`src/rtl/uart_rx_buffered_pkg.sv`:
```
// uart_rx_buffered_pkg: deframer states, frame width, GPIO port indices and baud divider helper.
package uart_rx_buffered_pkg;
    typedef enum logic [1:0] {IDLE, START, DATA, STOP} rx_state_t;
    localparam int FRAME_BITS = 8;
    localparam int GPIO_RX_BYTE_PORT = 4;
    localparam int GPIO_RX_VALID_PORT = 5;
    function automatic int calc_div(input int clk_freq, input int baud, input int os);
        return (clk_freq + baud * os / 2) / (baud * os);
    endfunction
endpackage

```
`src/rtl/uart_rx_buffered_fifo.sv`:
```
// uart_rx_fifo: synchronous show-ahead FIFO with count-based full/empty.
module uart_rx_fifo #(
    parameter int DEPTH = 4,
    parameter int W = 8
) (
    input  logic                         clk,
    input  logic                         rst_n,
    input  logic                         push,
    input  logic [W-1:0]                 din,
    input  logic                         pop,
    output logic [W-1:0]                 dout,
    output logic [$clog2(DEPTH+1)-1:0]   count,
    output logic                         full,
    output logic                         empty
);
    localparam int AW = $clog2(DEPTH);
    localparam int CW = $clog2(DEPTH + 1);
    logic [W-1:0] mem [DEPTH];
    logic [AW-1:0] wptr, rptr;
    logic do_push, do_pop;
    assign empty = count == '0;
    assign full = count == CW'(DEPTH);
    assign do_pop = pop & ~empty;
    // a pop in the same cycle frees the slot, so a push on full still lands
    assign do_push = push & (~full | do_pop);
    assign dout = empty ? '0 : mem[rptr];
    always_ff @(posedge clk)
        if (do_push) mem[wptr] <= din;
    always_ff @(posedge clk) begin
        if (!rst_n) begin
            wptr <= '0;
            rptr <= '0;
            count <= '0;
        end else begin
            if (do_push) wptr <= wptr + 1'b1;
            if (do_pop) rptr <= rptr + 1'b1;
            count <= count + CW'(do_push) - CW'(do_pop);
        end
    end
endmodule

```
`src/rtl/uart_rx_buffered.sv`:
```
// uart_rx_buffered: oversampling 8N1 receiver feeding a show-ahead FIFO, with sticky error flags.
module uart_rx_buffered
    import uart_rx_buffered_pkg::*;
#(
    parameter int CLK_FREQ = 100_000_000,
    parameter int BAUD = 115_200,
    parameter int OVERSAMPLE = 16,
    parameter int FIFO_DEPTH = 4
) (
    input  logic                              clk,
    input  logic                              rst_n,
    input  logic                              uart_txd_in,
    input  logic                              rx_pop,
    input  logic                              err_clr,
    output logic [FRAME_BITS-1:0]             rx_byte,
    output logic                              rx_valid,
    output logic [$clog2(FIFO_DEPTH+1)-1:0]   rx_count,
    output logic                              frame_err,
    output logic                              overrun,
    output logic                              busy
);
    localparam int DIV = calc_div(CLK_FREQ, BAUD, OVERSAMPLE);
    localparam int DW = DIV > 1 ? $clog2(DIV) : 1;
    localparam int SW = $clog2(OVERSAMPLE);
    logic [1:0] sync;
    logic rxs, rxs_q, tick, mid_start, bit_end, push, frame_evt, full, empty, ovf_evt;
    logic [DW-1:0] div_cnt;
    logic [SW-1:0] smp_cnt;
    logic [2:0] bit_idx;
    logic [FRAME_BITS-1:0] shreg;
    rx_state_t state;
    assign rxs = sync[1];
    assign tick = div_cnt == DW'(DIV - 1);
    assign mid_start = smp_cnt == SW'(OVERSAMPLE / 2 - 1);
    assign bit_end = smp_cnt == SW'(OVERSAMPLE - 1);
    assign push = state == STOP && tick && bit_end && rxs;
    assign frame_evt = state == STOP && tick && bit_end && !rxs;
    assign ovf_evt = push & full & ~rx_pop;
    assign busy = state != IDLE;
    assign rx_valid = ~empty;
    always_ff @(posedge clk) begin
        if (!rst_n) begin
            sync <= 2'b11;
            rxs_q <= 1'b1;
            div_cnt <= '0;
            state <= IDLE;
            smp_cnt <= '0;
            bit_idx <= '0;
            shreg <= '0;
            frame_err <= 1'b0;
            overrun <= 1'b0;
        end else begin
            sync <= {sync[0], uart_txd_in};
            rxs_q <= rxs;
            div_cnt <= tick ? '0 : div_cnt + 1'b1;
            frame_err <= frame_evt | (frame_err & ~err_clr);
            overrun <= ovf_evt | (overrun & ~err_clr);
            case (state)
                IDLE: if (rxs_q && !rxs) begin
                    smp_cnt <= '0;
                    state <= START;
                end
                START: if (tick) begin
                    smp_cnt <= mid_start ? '0 : smp_cnt + 1'b1;
                    bit_idx <= '0;
                    if (mid_start) state <= rxs ? IDLE : DATA;
                end
                DATA: if (tick) begin
                    smp_cnt <= bit_end ? '0 : smp_cnt + 1'b1;
                    if (bit_end) begin
                        shreg <= {rxs, shreg[FRAME_BITS-1:1]};
                        bit_idx <= bit_idx + 1'b1;
                        if (bit_idx == 3'd7) state <= STOP;
                    end
                end
                STOP: if (tick) begin
                    smp_cnt <= bit_end ? '0 : smp_cnt + 1'b1;
                    if (bit_end) state <= IDLE;
                end
            endcase
        end
    end
    uart_rx_fifo #(.DEPTH(FIFO_DEPTH), .W(FRAME_BITS)) u_fifo (
        .clk(clk),
        .rst_n(rst_n),
        .push(push),
        .din(shreg),
        .pop(rx_pop),
        .dout(rx_byte),
        .count(rx_count),
        .full(full),
        .empty(empty)
    );
endmodule
```
`config.mk`:
```
export PLATFORM = ihp-sg13g2
export DESIGN_NAME = uart_rx_buffered
export DESIGN_NICKNAME = d
export VERILOG_FILES = /design/src/rtl/uart_rx_buffered_pkg.sv /design/src/rtl/uart_rx_buffered_fifo.sv /design/src/rtl/uart_rx_buffered.sv
export SDC_FILE = /design/constraint.sdc
export NUM_CORES = 1
export LEC_CHECK = 0
export ABC_CLOCK_PERIOD_IN_PS = 2150
export BUFFER_PORTS_ARGS = -buffer_cell sg13g2_buf_1
export CORE_ASPECT_RATIO = 0.5
export CORE_MARGIN = 35
export CORE_UTILIZATION = 45
export DETAILED_ROUTE_END_ITERATION = 10
export PLACE_DENSITY_LB_ADDON = 0.12
export SLEW_MARGIN = 20
export SYNTH_ARGS = -nofsm -noshare
export SYNTH_HDL_FRONTEND = slang
export SYNTH_SLANG_ARGS = --single-unit
```
`constraint.sdc`:
```
create_clock -name clk -period 2.15 [get_ports clk]
set_input_delay 0.43 -clock clk [delete_from_list [all_inputs] [get_ports clk]]
set_output_delay 0.43 -clock clk [all_outputs]
set_load 0.01 [all_outputs]
```
==> results of run 1 <==
==> registers in the layout (all words and copies together) (netlist names), 2 cells and up, named ones only <==
signal	count
u_fifo.mem	32
shreg	8
div_cnt	6
smp_cnt	4
bit_idx	3
u_fifo.count	3
state	2
sync	2
u_fifo.rptr	2
u_fifo.wptr	2
==> worst min path at each step <==
stage	startpoint	to	slack [ns]
floorplan	sync[0]	sync[1]	0.25
global placement	sync[0]	sync[1]	0.26
detailed placement	sync[0]	sync[1]	0.26
CTS	uart_txd_in	sync[0]	0.27
global route	uart_txd_in	sync[0]	0.28
finish	sync[0]	sync[1]	0.27
==> cell families after synthesis <==
| group | after synthesis | share of synthesized area [%] |
|---|---|---|
| AO/OA/AOI/OAI | 32 | 5.11 |
| flip-flops | 69 | 57.4 |
| buffers and inverters | 21 | 2.99 |
| other | 1 | 0.123 |
| AND/OR/NAND/NOR | 106 | 16.6 |
| multiplexers | 41 | 15.3 |
| XOR/XNOR | 10 | 2.46 |
==> critical path, cell delays in order (launching register included) <==
cell             delay (ns)
sg13g2_dfrbpq_1        0.45
sg13g2_mux4_1          0.34
sg13g2_and2_1          0.09
sg13g2_buf_1           0.09
==> final cells by class <==
class,instances,share of cell area (%)
clock buffers,17,10.2
clock inverters,11,0.818
inverters,7,0.521
multi-input cells,189,31.8
flip-flops and latches,69,46.2
tie cells,69,6.85
repair buffers,36,3.57
==> report_power, final <==
group          total (uW)  internal [uW]  switching, uW
clock network        1590           1130            460
registers            1750           1740           4.10
logic                40.6           10.7           29.9
==> cells in the mapped netlist (2+ instances only) <==
master | n | area share [%]
sg13g2_buf_4 | 5 | 1.2
sg13g2_nand3_1 | 21 | 3.2
sg13g2_nor3_1 | 3 | 0.46
sg13g2_nand4_1 | 2 | 0.37
sg13g2_or4_1 | 2 | 0.49
sg13g2_nand3b_1 | 6 | 1.3
sg13g2_inv_1 | 7 | 0.65
sg13g2_xor2_1 | 7 | 1.7
sg13g2_nor2b_1 | 4 | 0.62
sg13g2_nor2_1 | 18 | 2.2
sg13g2_dfrbpq_1 | 69 | 57
sg13g2_a22oi_1 | 2 | 0.37
sg13g2_and3_1 | 2 | 0.43
sg13g2_mux4_1 | 8 | 5.2
sg13g2_a21oi_1 | 22 | 3.4
sg13g2_nand2b_1 | 11 | 1.7
sg13g2_nor4_1 | 6 | 1.1
sg13g2_o21ai_1 | 6 | 0.92
sg13g2_or3_1 | 2 | 0.43
sg13g2_xnor2_1 | 3 | 0.74
sg13g2_and2_1 | 9 | 1.4
sg13g2_mux2_1 | 33 | 10
sg13g2_nand2_1 | 18 | 2.2
sg13g2_a21o_1 | 2 | 0.43
sg13g2_buf_1 | 9 | 1.1
==> layer usage <==
layer,up-vias,routed length [um]
Metal5,-,0
Metal4,0,70
Metal3,16,4120
Metal2,942,4920
Metal1,1210,-
==> through the flow <==
| stage | total power (uW) | hold WS [ns] | worst slack [ns] |
|---|---|---|---|
| detailed placement | 1800 | 0.259 | 0.500 |
| floorplan | 1790 | 0.252 | 0.792 |
| finish | 3370 | 0.266 | 0.462 |
| global placement | 1800 | 0.256 | 0.559 |
| CTS | 3390 | 0.268 | 0.422 |
| global route | 3450 | 0.279 | 0.344 |
==> reports/results.txt, run 1 <==
The run finished, with violations left. The checks that failed: max-fanout violations. Of all nets on the critical path, the largest fanout is 8. The most crowded layer after global routing is Metal2. Global routing consumed, on the Metal4 layer, 0% of the routing resources.

The data arrival at the endpoint of the critical path came out at 1.26 ns. Element type at the critical path start: a flop. Hold buffer count at CTS: 0. In this run the number of H-tree levels came out at 4. Maximum operating frequency: 0.592 GHz. In the layout the commonest cells are sg13g2_dfrbpq_1, sg13g2_tiehi, sg13g2_buf_1, sg13g2_mux2_1, sg13g2_a21oi_1. The logs give 28 for the number of distinct library cell variants in the gate-level netlist after synthesis and 17 for the maximum number of pins on one net before global-route repair.

Data on the critical path is required at its endpoint by 1.72 ns. The horizontal die dimension works out to 232 um. The post-detailed-route via-to-cell ratio was 5.45. Launch instance of the worst register-to-register path: div_cnt[0].

The logs give 3380 um^2 for the area taken by flip-flops and latches and 0 for the final number of setup-violating endpoints. In the final layout, the share of cells above drive strength 1 is 4.77%. For the final routed database, the setup TNS stands at 0 ns. The final-report max-slew violation count was 0; the total routed wirelength was 9110 um.

Initial detailed-routing violation count: 95. For the pin with the worst max-slew slack, the measured transition is 0.420 ns. The register bit total from synthesis works out to 69. The number of cell rows is 20.

The finished layout cell area is 7320 um^2, and the area of the die is 35000 um^2. The logs give 0.29 ns for the later-pin clock latency in the skew report and 2168 for the total via count in the routed design. Area of combinational cells with multiple inputs: 2330 um^2. For this run, the register share of the synthesized area comes to 57.4%. For the HPWL reported at the end of detailed placement, the log shows 6650 um. For the area of the core, the log shows 12200 um^2. Global routing used 8.71% of the available Metal2 tracks. Counting the fill cells in the layout gives 602.

Power spread over the standard cell area amounts to 461 nW/um^2. TritonCTS built the clock tree. The number of gates resized after CTS was 0.

The tightest min-delay check is of the reg -> reg type. The run gives 0 as the total setup buffers inserted after CTS. After synthesis the cells add up to 5890 um^2. Counting the buffers created by CTS gives 17. Global routing used 3.64% of the available tracks across all layers.

Maximum clock insertion buffer count: 2. Setup repair after global routing left no endpoint under its margin. The number of warnings issued by yosys was 1. The die boundary height came out at 151 um.

The run gives 20 as the I/O pin total. Number of buffers inserted by port buffering: 19. The tools report the number of sinks handled by clock tree synthesis as 69.

The capturing point of the worst reg2reg path was u_fifo.mem[0][2]. The logs give 0 for the post-detailed-route DRC marker count and 0.52 ns for the internal reg-to-reg setup slack. For the worst flop-to-flop path, the logic depth is 6. Measured against its own limit, the worst slew margin works out to 83.3%. The tools report the cell count after placement as 370.

After detailed routing, the average wire length per cell comes to 22.9 um. For the max-fanout violation count, the log shows 1. The dominant register cell in the synthesized netlist was sg13g2_dfrbpq_1.

The detail route stage leaves a number of antenna-violating nets equal to 0. Via count of the first global-routing pass: 2306. The final estimated routing congestion in global placement is 0.484, and the final net count is 394. The share of the clock period used by the worst path after layout was 78.5%; the routing usage on Metal3 was 6.15%. The worst setup path is captured at a primary output. Across the run, the number of max-cap violations was 0. For the maximum VDD drop, the log shows 12.0 mV. For the tap cell instance count, the log shows 0.

The tools report the root cell of the clock tree as sg13g2_buf_8. Clock slew seen by the registers of the worst setup and hold paths: 0.03 ns. The classification of the worst setup path was reg -> out. The first global-routing pass estimated 14400 um of wire. After detailed placement, the total cell area comes to 6510 um^2. For this configuration, the core starts out at a cell density of 48.3%. The post-synthesis cell count came out at 280. The tools report the capture point of the worst path as rx_byte[7]. The worst path in the final design needs a cycle of 1.69 ns, including I/O delays and setup.

The tools report the core occupancy in the finished layout as 60.0%. The number of detailed-routing iterations run before antenna repair is 4. The mean post-synth cell area was 21.0 um^2. The area growth from synthesis to layout is 24.2%.

The initial antenna violation count was 0. Summed over all cells, the static leakage comes to 0.350 uW. Number of cells on the worst hold path: 1. The antenna diode count came out at 0. For this run, the number of standard cells in the final layout without fillers is 398.

For the final database, setup skew stands at 0.00591 ns. After global routing the overflow that remains totals 0. Total count of hold-check failures in the final report: 0.
Power figures use the tool's default switching activity.
==> inputs of run 2 (changes only) <==
ABC_AREA = 1   (was unset)
ABC_CLOCK_PERIOD_IN_PS = 1450   (was 2150)
clock period = 1.45 ns   (was 2.15 ns; I/O delays follow)
==> reports/results.txt, run 2 <==
The run gives 1.16 ns (-0.56 ns) as the required time of the worst setup path. For this run, the leading register cell type out of synthesis is sg13g2_dfrbpq_1. Leakage power of the design: 0.341 uW (-2.5%). Number of cells on the worst hold path: 2 (+1). The routed wire length per instance is 19.4 um (-15%), and the via count of the first global-routing pass is 2624 (+14%). sg13g2_dfrbpq_1 takes more of the synthesized area than any other cell. The share of synthesized area spent on multiplexers came out at 0% (-15 points). The count of maximum capacitance violations was 0 (unchanged). The register bit total from synthesis came out at 69 (unchanged). The compound-cell area share of the yosys netlist works out to 14.8% (+9.7 points). Data arrival at the endpoint of the critical path: 1.05 ns (-0.21 ns). The initial core utilization is 48.3% (about the same). After synthesis, the largest family of logic cells by area is simple AND/OR/NAND/NOR gates. The antenna diode count is 0 (unchanged). The total power per unit cell area is 759 nW/um^2 (+65%).

The worst hold path belongs to the class in -> reg. After synthesis, the most frequently instantiated cells are sg13g2_dfrbpq_1, sg13g2_o21ai_1, sg13g2_nand2_1, sg13g2_inv_1, sg13g2_a21oi_1. The maximum number of pins on one net before global-route repair was 17 (unchanged).

Sorting the synthesized cells by area gives the leading types as sg13g2_dfrbpq_1, sg13g2_o21ai_1, sg13g2_nand2_1. The number of cell rows is 20 (unchanged). Largest stage delay on the critical path: 0.17 ns (-0.28 ns). The share of the clock period used by the worst path after layout is 92.3%, and the final net count is 503 (+28%).

The final-layout fill cell count was 629 (+4.5%); the post-detailed-route DRC marker count was 0 (unchanged). For the area of the core, the log shows 12200 um^2 (+0.30%). The total congestion overflow after global routing came out at 0 (unchanged).

Core occupancy in the finished layout: 61.2% (+1.2 points). The area share of the largest cell type after synthesis is 57.3% (-0.14 points). For this design, the slowest cell found on the critical path is sg13g2_dfrbpq_1. The tools report the final worst clock skew as 0.00793 ns (+0.00202 ns). The post-synthesis cell count is 376 (+34%), and the mean post-synth cell area is 15.7 um^2 (-25%). The run gives 1 (unchanged) as the max-fanout violation count. The worst-case headroom to the max-slew limit was 91.0% (+7.7 points); the horizontal die dimension was 232 um (about the same).

Classification of the worst setup path: reg -> out. Number of warnings issued by yosys: 1 (unchanged). The leading cell type in the layout, fill and taps excluded was sg13g2_tiehi. Setup repair after global routing left no endpoint under its margin. The total routed wirelength was 9820 um (+7.8%); the final-report max-slew violation count was 0 (unchanged). The element type at the critical path start is a flop. The flow ran to the end, but the final reports show violations. The number of sinks handled by clock tree synthesis was 69 (unchanged); the clock slew seen by the registers of the worst setup and hold paths was 0.03 ns (about the same). The hold buffer count at CTS is 0 (unchanged), and the fraction of final layout cells with drive strength greater than 1 is 8.68% (+3.9 points).

The remaining antenna violation count was 0 (unchanged). The setup total negative slack came out at 0 ns (unchanged). Number of cells on the worst reg-to-reg path: 11 (+5).

Die boundary height: 151 um (about the same). The largest fanout on the critical path came out at 8 (unchanged). The global-route wire length before repair is 15800 um (+10%). The post-synthesis instance area is 5900 um^2 (+0.25%). The total via count in the routed design is 2625 (+21%), and the share of the synthesized netlist area taken by xor and xnor gates is 0.492% (-2.0 points).

TritonCTS built the clock tree. The worst setup path is captured at a primary output. For the number of levels in the clock H-tree, the log shows 4 (unchanged). The checks that failed: max-fanout violations.

The tap cell instance count was 0 (unchanged); the proportion of synthesized chip area in sequential cells was 57.3% (-0.14 points). The CTS buffer count is 17 (unchanged), and the post-detailed-route via-to-cell ratio is 5.18 (-5.0%). The area growth from synthesis to layout is 26.7%.

In the layout the commonest cells are sg13g2_tiehi, sg13g2_dfrbpq_1, sg13g2_inv_1, sg13g2_o21ai_1, sg13g2_nand2_1. The transition time of the tightest slew-check pin is 0.226 ns (-0.194 ns). Yosys instantiated no cell more often than sg13g2_dfrbpq_1.

u_fifo.mem holds more flip-flops than any other register. For the final estimated routing congestion in global placement, the log shows 0.491 (+1.3%). The number of buffers inserted by port buffering is 19 (unchanged).

Maximum operating frequency: 0.747 GHz. The overall global routing resource usage came out at 3.92% (+0.28 points). For the maximum clock insertion buffer count, the log shows 2 (unchanged). The initial antenna violation count was 0 (unchanged). The cell count after placement is 475 (+28%), and the final non-filler cell total is 507 (+27%). The I/O pin total came out at 20 (unchanged). The maximum VDD drop is 11.6 mV (-3.3%), and the total power is 5680 uW (+68%). The logs give 25 (-11%) for the number of distinct library cell variants in the gate-level netlist after synthesis and 126 (+33%) for the initial detailed-routing violation count.

Number of flip-flops under the largest register name: 32 (unchanged). The area of the die was 35000 um^2 (+0.15%). The largest registers in the layout are u_fifo.mem (32), shreg (8), div_cnt (6). The critical path goes through inv_1 > buf_1 > a21oi_1 > o21ai_1 > a21oi_1 > buf_1.

The simple-gate share of the synthesized area is 20.6% (+4.0 points), and the total count of hold-check failures in the final report is 0 (unchanged). Counting I/O delays and the setup requirement, the final critical path takes 1.34 ns. The run gives 7600 um (+14%) as the HPWL reported at the end of detailed placement. Final number of setup-violating endpoints: 0 (unchanged). Clock tree synthesis selected as its root buffer the cell sg13g2_buf_8. The logs give 4 (unchanged) for the number of detailed-routing iterations run before antenna repair and 0.29 ns (about the same) for the later-pin clock latency in the skew report.
run 2: cell count changes after synthesis, sizes merged, moves of 9 or more:
cell,before,now
and2,9,0
inv,7,51
o21ai,6,58
mux2,33,0
a21oi,22,37
nor3,3,16
nand2,18,57
run 2: through the flow:
stage	worst slack, ns	hold slack [ns]	instance area [um^2]
after floorplan	0.239	0.253	6400
after global placement	0.136	0.255	6610
after detailed placement	0.0744	0.257	6610
after CTS	0.0272	0.139	7420
after global routing	0.00751	0.147	7480
final	0.112	0.149	7480
run 2: metal layers:
layer | global-route usage, % | wire length [um] | up-vias | part of all wire (%)
Metal1 | - | - | 1459 | -
Metal3 | 6.50 | 4280 | 18 | 44
Metal4 | 0 | 66 | 0 | 0.67
Metal5 | 0 | 0 | - | 0
Metal2 | 9.52 | 5470 | 1148 | 56
run 2: cell type report:
type                    instances  area [um^2]  area share (%)
inverters                      51          281            3.76
clock inverters                11         59.9           0.800
flip-flops and latches         69         3380            45.2
repair buffers                 49          394            5.26
multi-input cells             241         2120            28.3
clock buffers                  17          749            10.0
tie cells                      69          501            6.69
run 2: repair_timing:
action | in CTS | in global routing
setup buffers | 0 | 4
setup endpoints to repair | 0 | 35
resized for setup | 0 | 13
run 2: logic make-up (layout without fill, tap and decap cells):
logic type	Yosys count	after routing
xor gates and xnor gates	2	2
other	1	69
buffers and inverters	65	128
AOI/OAI and AO/OA	96	96
and+or+nand+nor	143	143
DFF	69	69
run 2: worst paths after layout:
kind                                   from                to  slack (ns)
worst min register to register      sync[0]           sync[1]        0.26
worst min-delay path            uart_txd_in           sync[0]        0.15
worst max register to register   smp_cnt[0]  u_fifo.mem[1][1]        0.16
worst max-delay path                   flop        rx_byte[1]        0.11
run 2: power breakdown:
part / internal (uW) / switching, uW
registers: 2680 / 51.3
logic: 222 / 378
clock network: 1670 / 680
total: 4570 / 1110
run 2: critical path: cells and delay by family (launching register included):
| kind | cells | cell delay [ns] |
|---|---|---|
| compound gates | 3 | 0.25 |
| buf+inv | 3 | 0.34 |
| flops | 1 | 0.17 |
==> inputs of run 3 (changes only) <==
CORE_UTILIZATION = 54   (was 45)
SLEW_MARGIN = unset   (was 20)
==> reports/results.txt, run 3 (synthesized netlist as in run 2, its figures left out) <==
The tightest min-delay check is of the in -> reg type. The tools report the global-route wire length before repair as 16800 um (+6.0%). The critical path starts at smp_cnt[0].

The path with the worst hold slack has its endpoint at sync[0]. The tools report the data arrival at the endpoint of the critical path as 1.54 ns (+0.49 ns). The number of cells on the worst hold path works out to 2 (unchanged). Among all stages on the critical path, the largest delay is contributed by sg13g2_dfrbpq_2. TritonCTS built the clock tree. The transition time of the tightest slew-check pin is 0.223 ns (-0.00344 ns), and the final-report max-slew violation count is 0 (unchanged). The shortest clock period the worst path allows after layout is 1.38 ns (+0.0403 ns), and the remaining antenna violation count is 0 (unchanged). Walking the worst path, the cells encountered are nand2_2 > nor2_2 > nand2_2 > nor2_2 > nand3_1 > nor2b_2 > inv_2 > nor2_2 > nand2_2 > buf_8 > nand2_1 > o21ai_1.

The routed length on Metal2 is 5730 um (+4.7%), and the largest stage delay on the critical path is 0.20 ns (+0.03 ns). The area growth from synthesis to final layout works out to 27.4%. The run gives 433 (-31%) as the final-layout fill cell count. The worst-case headroom to the max-slew limit is 91.1% (+0.14 points), and the total routed wirelength is 10700 um (+9.2%). The number of cell rows is 18 (-10%), and the number of flip-flops under the largest register name is 32 (unchanged). The run gives 4.60% (+0.68 points) as the overall global routing resource usage.

The tools report the count of maximum capacitance violations as 0 (unchanged). The I/O pin total came out at 20 (unchanged). The total congestion overflow after global routing is 0 (unchanged).

The run gives 69 (unchanged) as the number of sinks handled by clock tree synthesis. The endpoint class of the critical path is a flop. The maximum number of pins on one net before global-route repair is 17 (unchanged), and the horizontal die dimension is 218 um (-6.1%). Fraction of final layout cells with drive strength greater than 1: 9.23% (+0.56 points).

The flow ran to the end, but the final reports show violations. The tools report the via count of the first global-routing pass as 2719 (+3.6%). The number of detailed-routing iterations run before antenna repair was 4 (unchanged); the amount of wire on Metal4 after detailed routing was 420 um (+540%). The final reports fail on max-fanout violations. Final net count: 505 (+0.40%).

Initial antenna violation count: 0 (unchanged). The leading cell type in the layout, fill and taps excluded was sg13g2_tiehi. The CTS buffer count is 17 (unchanged), and the final worst clock skew is 0.00896 ns (+0.00102 ns). For the later-pin clock latency in the skew report, the log shows 0.29 ns (about the same). The largest registers in the layout are u_fifo.mem (32), shreg (8), div_cnt (6). The max-fanout violation count was 1 (unchanged). The required time of the worst setup path was 1.62 ns (+0.46 ns); the number of buffers inserted by port buffering was 19 (unchanged). The critical path in this run is classified as reg -> reg. The share of the clock period used by the worst path after layout was 95.0% (+2.8 points); the maximum VDD drop was 16.1 mV (+39%). The die boundary height is 144 um (-4.7%), and the post-placement worst setup slack is 0.0945 ns (+0.0201 ns). Number of cells on the worst reg-to-reg path: 12 (+1). The clock slew seen by the registers of the worst setup and hold paths is 0.03 ns (about the same), and the post-detailed-route via-to-cell ratio is 5.56 (+7.3%). The initial detailed-routing violation count is 207 (+64%). Routed wire length per instance: 21.1 um (+8.7%). The register with the most flip-flops in the final layout is u_fifo.mem. The total count of hold-check failures in the final report is 0 (unchanged), and the total power is 5680 uW (about the same). The internal reg-to-reg setup slack was 0.07 ns (-0.09 ns); the HPWL reported at the end of detailed placement was 8050 um (+5.9%).

The logs give 10000 um^2 (-18%) for the area of the core and 0 (unchanged) for the hold buffer count at CTS. The Metal3 routed wirelength came out at 4570 um (+6.8%). For the tap cell instance count, the log shows 0 (unchanged). The maximum clock insertion buffer count is 2 (unchanged), and the total power per unit cell area is 756 nW/um^2 (-0.44%).

The tools report the capturing point of the worst reg2reg path as u_fifo.mem[1][3]. The final estimated routing congestion in global placement was 0.509 (+3.8%). Initial core utilization: 58.9% (+11 points). The largest fanout on the critical path came out at 6 (-2).

The worst setup path is launched from a flop. For the leakage power of the design, the log shows 0.205 uW (-40%). Launch instance of the worst register-to-register path: smp_cnt[0]. The number of levels in the clock H-tree was 4 (unchanged).

The final number of setup-violating endpoints is 0 (unchanged), and the maximum operating frequency is 0.726 GHz (-2.9%). The worst hold path begins at uart_txd_in. The total via count in the routed design is 2829 (+7.8%), and the antenna diode count is 0 (unchanged). The hold slack came out at 0.155 ns (+0.00639 ns). For the post-detailed-route DRC marker count, the log shows 0 (unchanged). The tools report the area of the die as 31400 um^2 (-10%). The cell sitting at the root of the clock tree is a sg13g2_buf_8. The top cell types in the final layout, fill and taps aside, are sg13g2_tiehi, sg13g2_dfrbpq_1, sg13g2_inv_1, sg13g2_o21ai_1, sg13g2_nand2_1. The tools report the final worst-path setup slack as 0.0718 ns (-0.0403 ns).
[run 3: what timing repair did]
item,in CTS,in global routing
setup endpoints to repair,0,22
hold endpoints to repair,0,0
setup buffers,0,8
gates resized for setup,0,16
[run 3: metal layers]
layer / GRT usage [%] / share of wire [%]
Metal2: 11.7 / 53
Metal3: 7.28 / 43
Metal4: 0 / 3.9
Metal5: 0 / 0
[run 3: layout make-up]
| type | count | area, um^2 | share of cell area [%] |
|---|---|---|---|
| clock inverter | 11 | 59.9 | 0.796 |
| tie | 69 | 501 | 6.66 |
| multi-input combinational | 241 | 2120 | 28.2 |
| inverter | 51 | 281 | 3.74 |
| clock buffer | 17 | 749 | 9.97 |
| sequential | 69 | 3380 | 45.0 |
| timing repair buffer | 51 | 421 | 5.60 |
[run 3: critical path, delay by kind of cell (launching register included)]
family                 cells  cell delay, ns
DFF                        1            0.20
AOI/OAI and AO/OA          1            0.05
and+or+nand+nor            9            0.82
buffers and inverters      2            0.18
[run 3: metrics by stage]
step	TNS (ns)	instance area, um^2	utilization, %	cells
after floorplan	0	6400	-	444
after global placement	0	6600	65.8	473
after detailed placement	0	6600	65.8	473
after CTS	0	7400	73.9	501
after global routing	-0.0362	7520	75.0	509
final	0	7520	75.0	509
[run 3: power by group]
| group | internal, uW | switching [uW] | total, uW |
|---|---|---|---|
| Combinational | 222 | 390 | 612 |
| Clock | 1670 | 670 | 2340 |
| Sequential | 2680 | 51.3 | 2730 |
| Total | 4570 | 1110 | 5680 |
[run 3: how the worst max path moves through the flow]
stage | cells past startpoint | endpoint
after floorplan | 10 | u_fifo.mem[1][0]
after global placement | 9 | u_fifo.mem[0][6]
after detailed placement | 11 | u_fifo.mem[3][5]
after CTS | 4 | rx_byte[4]
after global routing | 12 | u_fifo.mem[1][2]
final | 12 | u_fifo.mem[1][3]
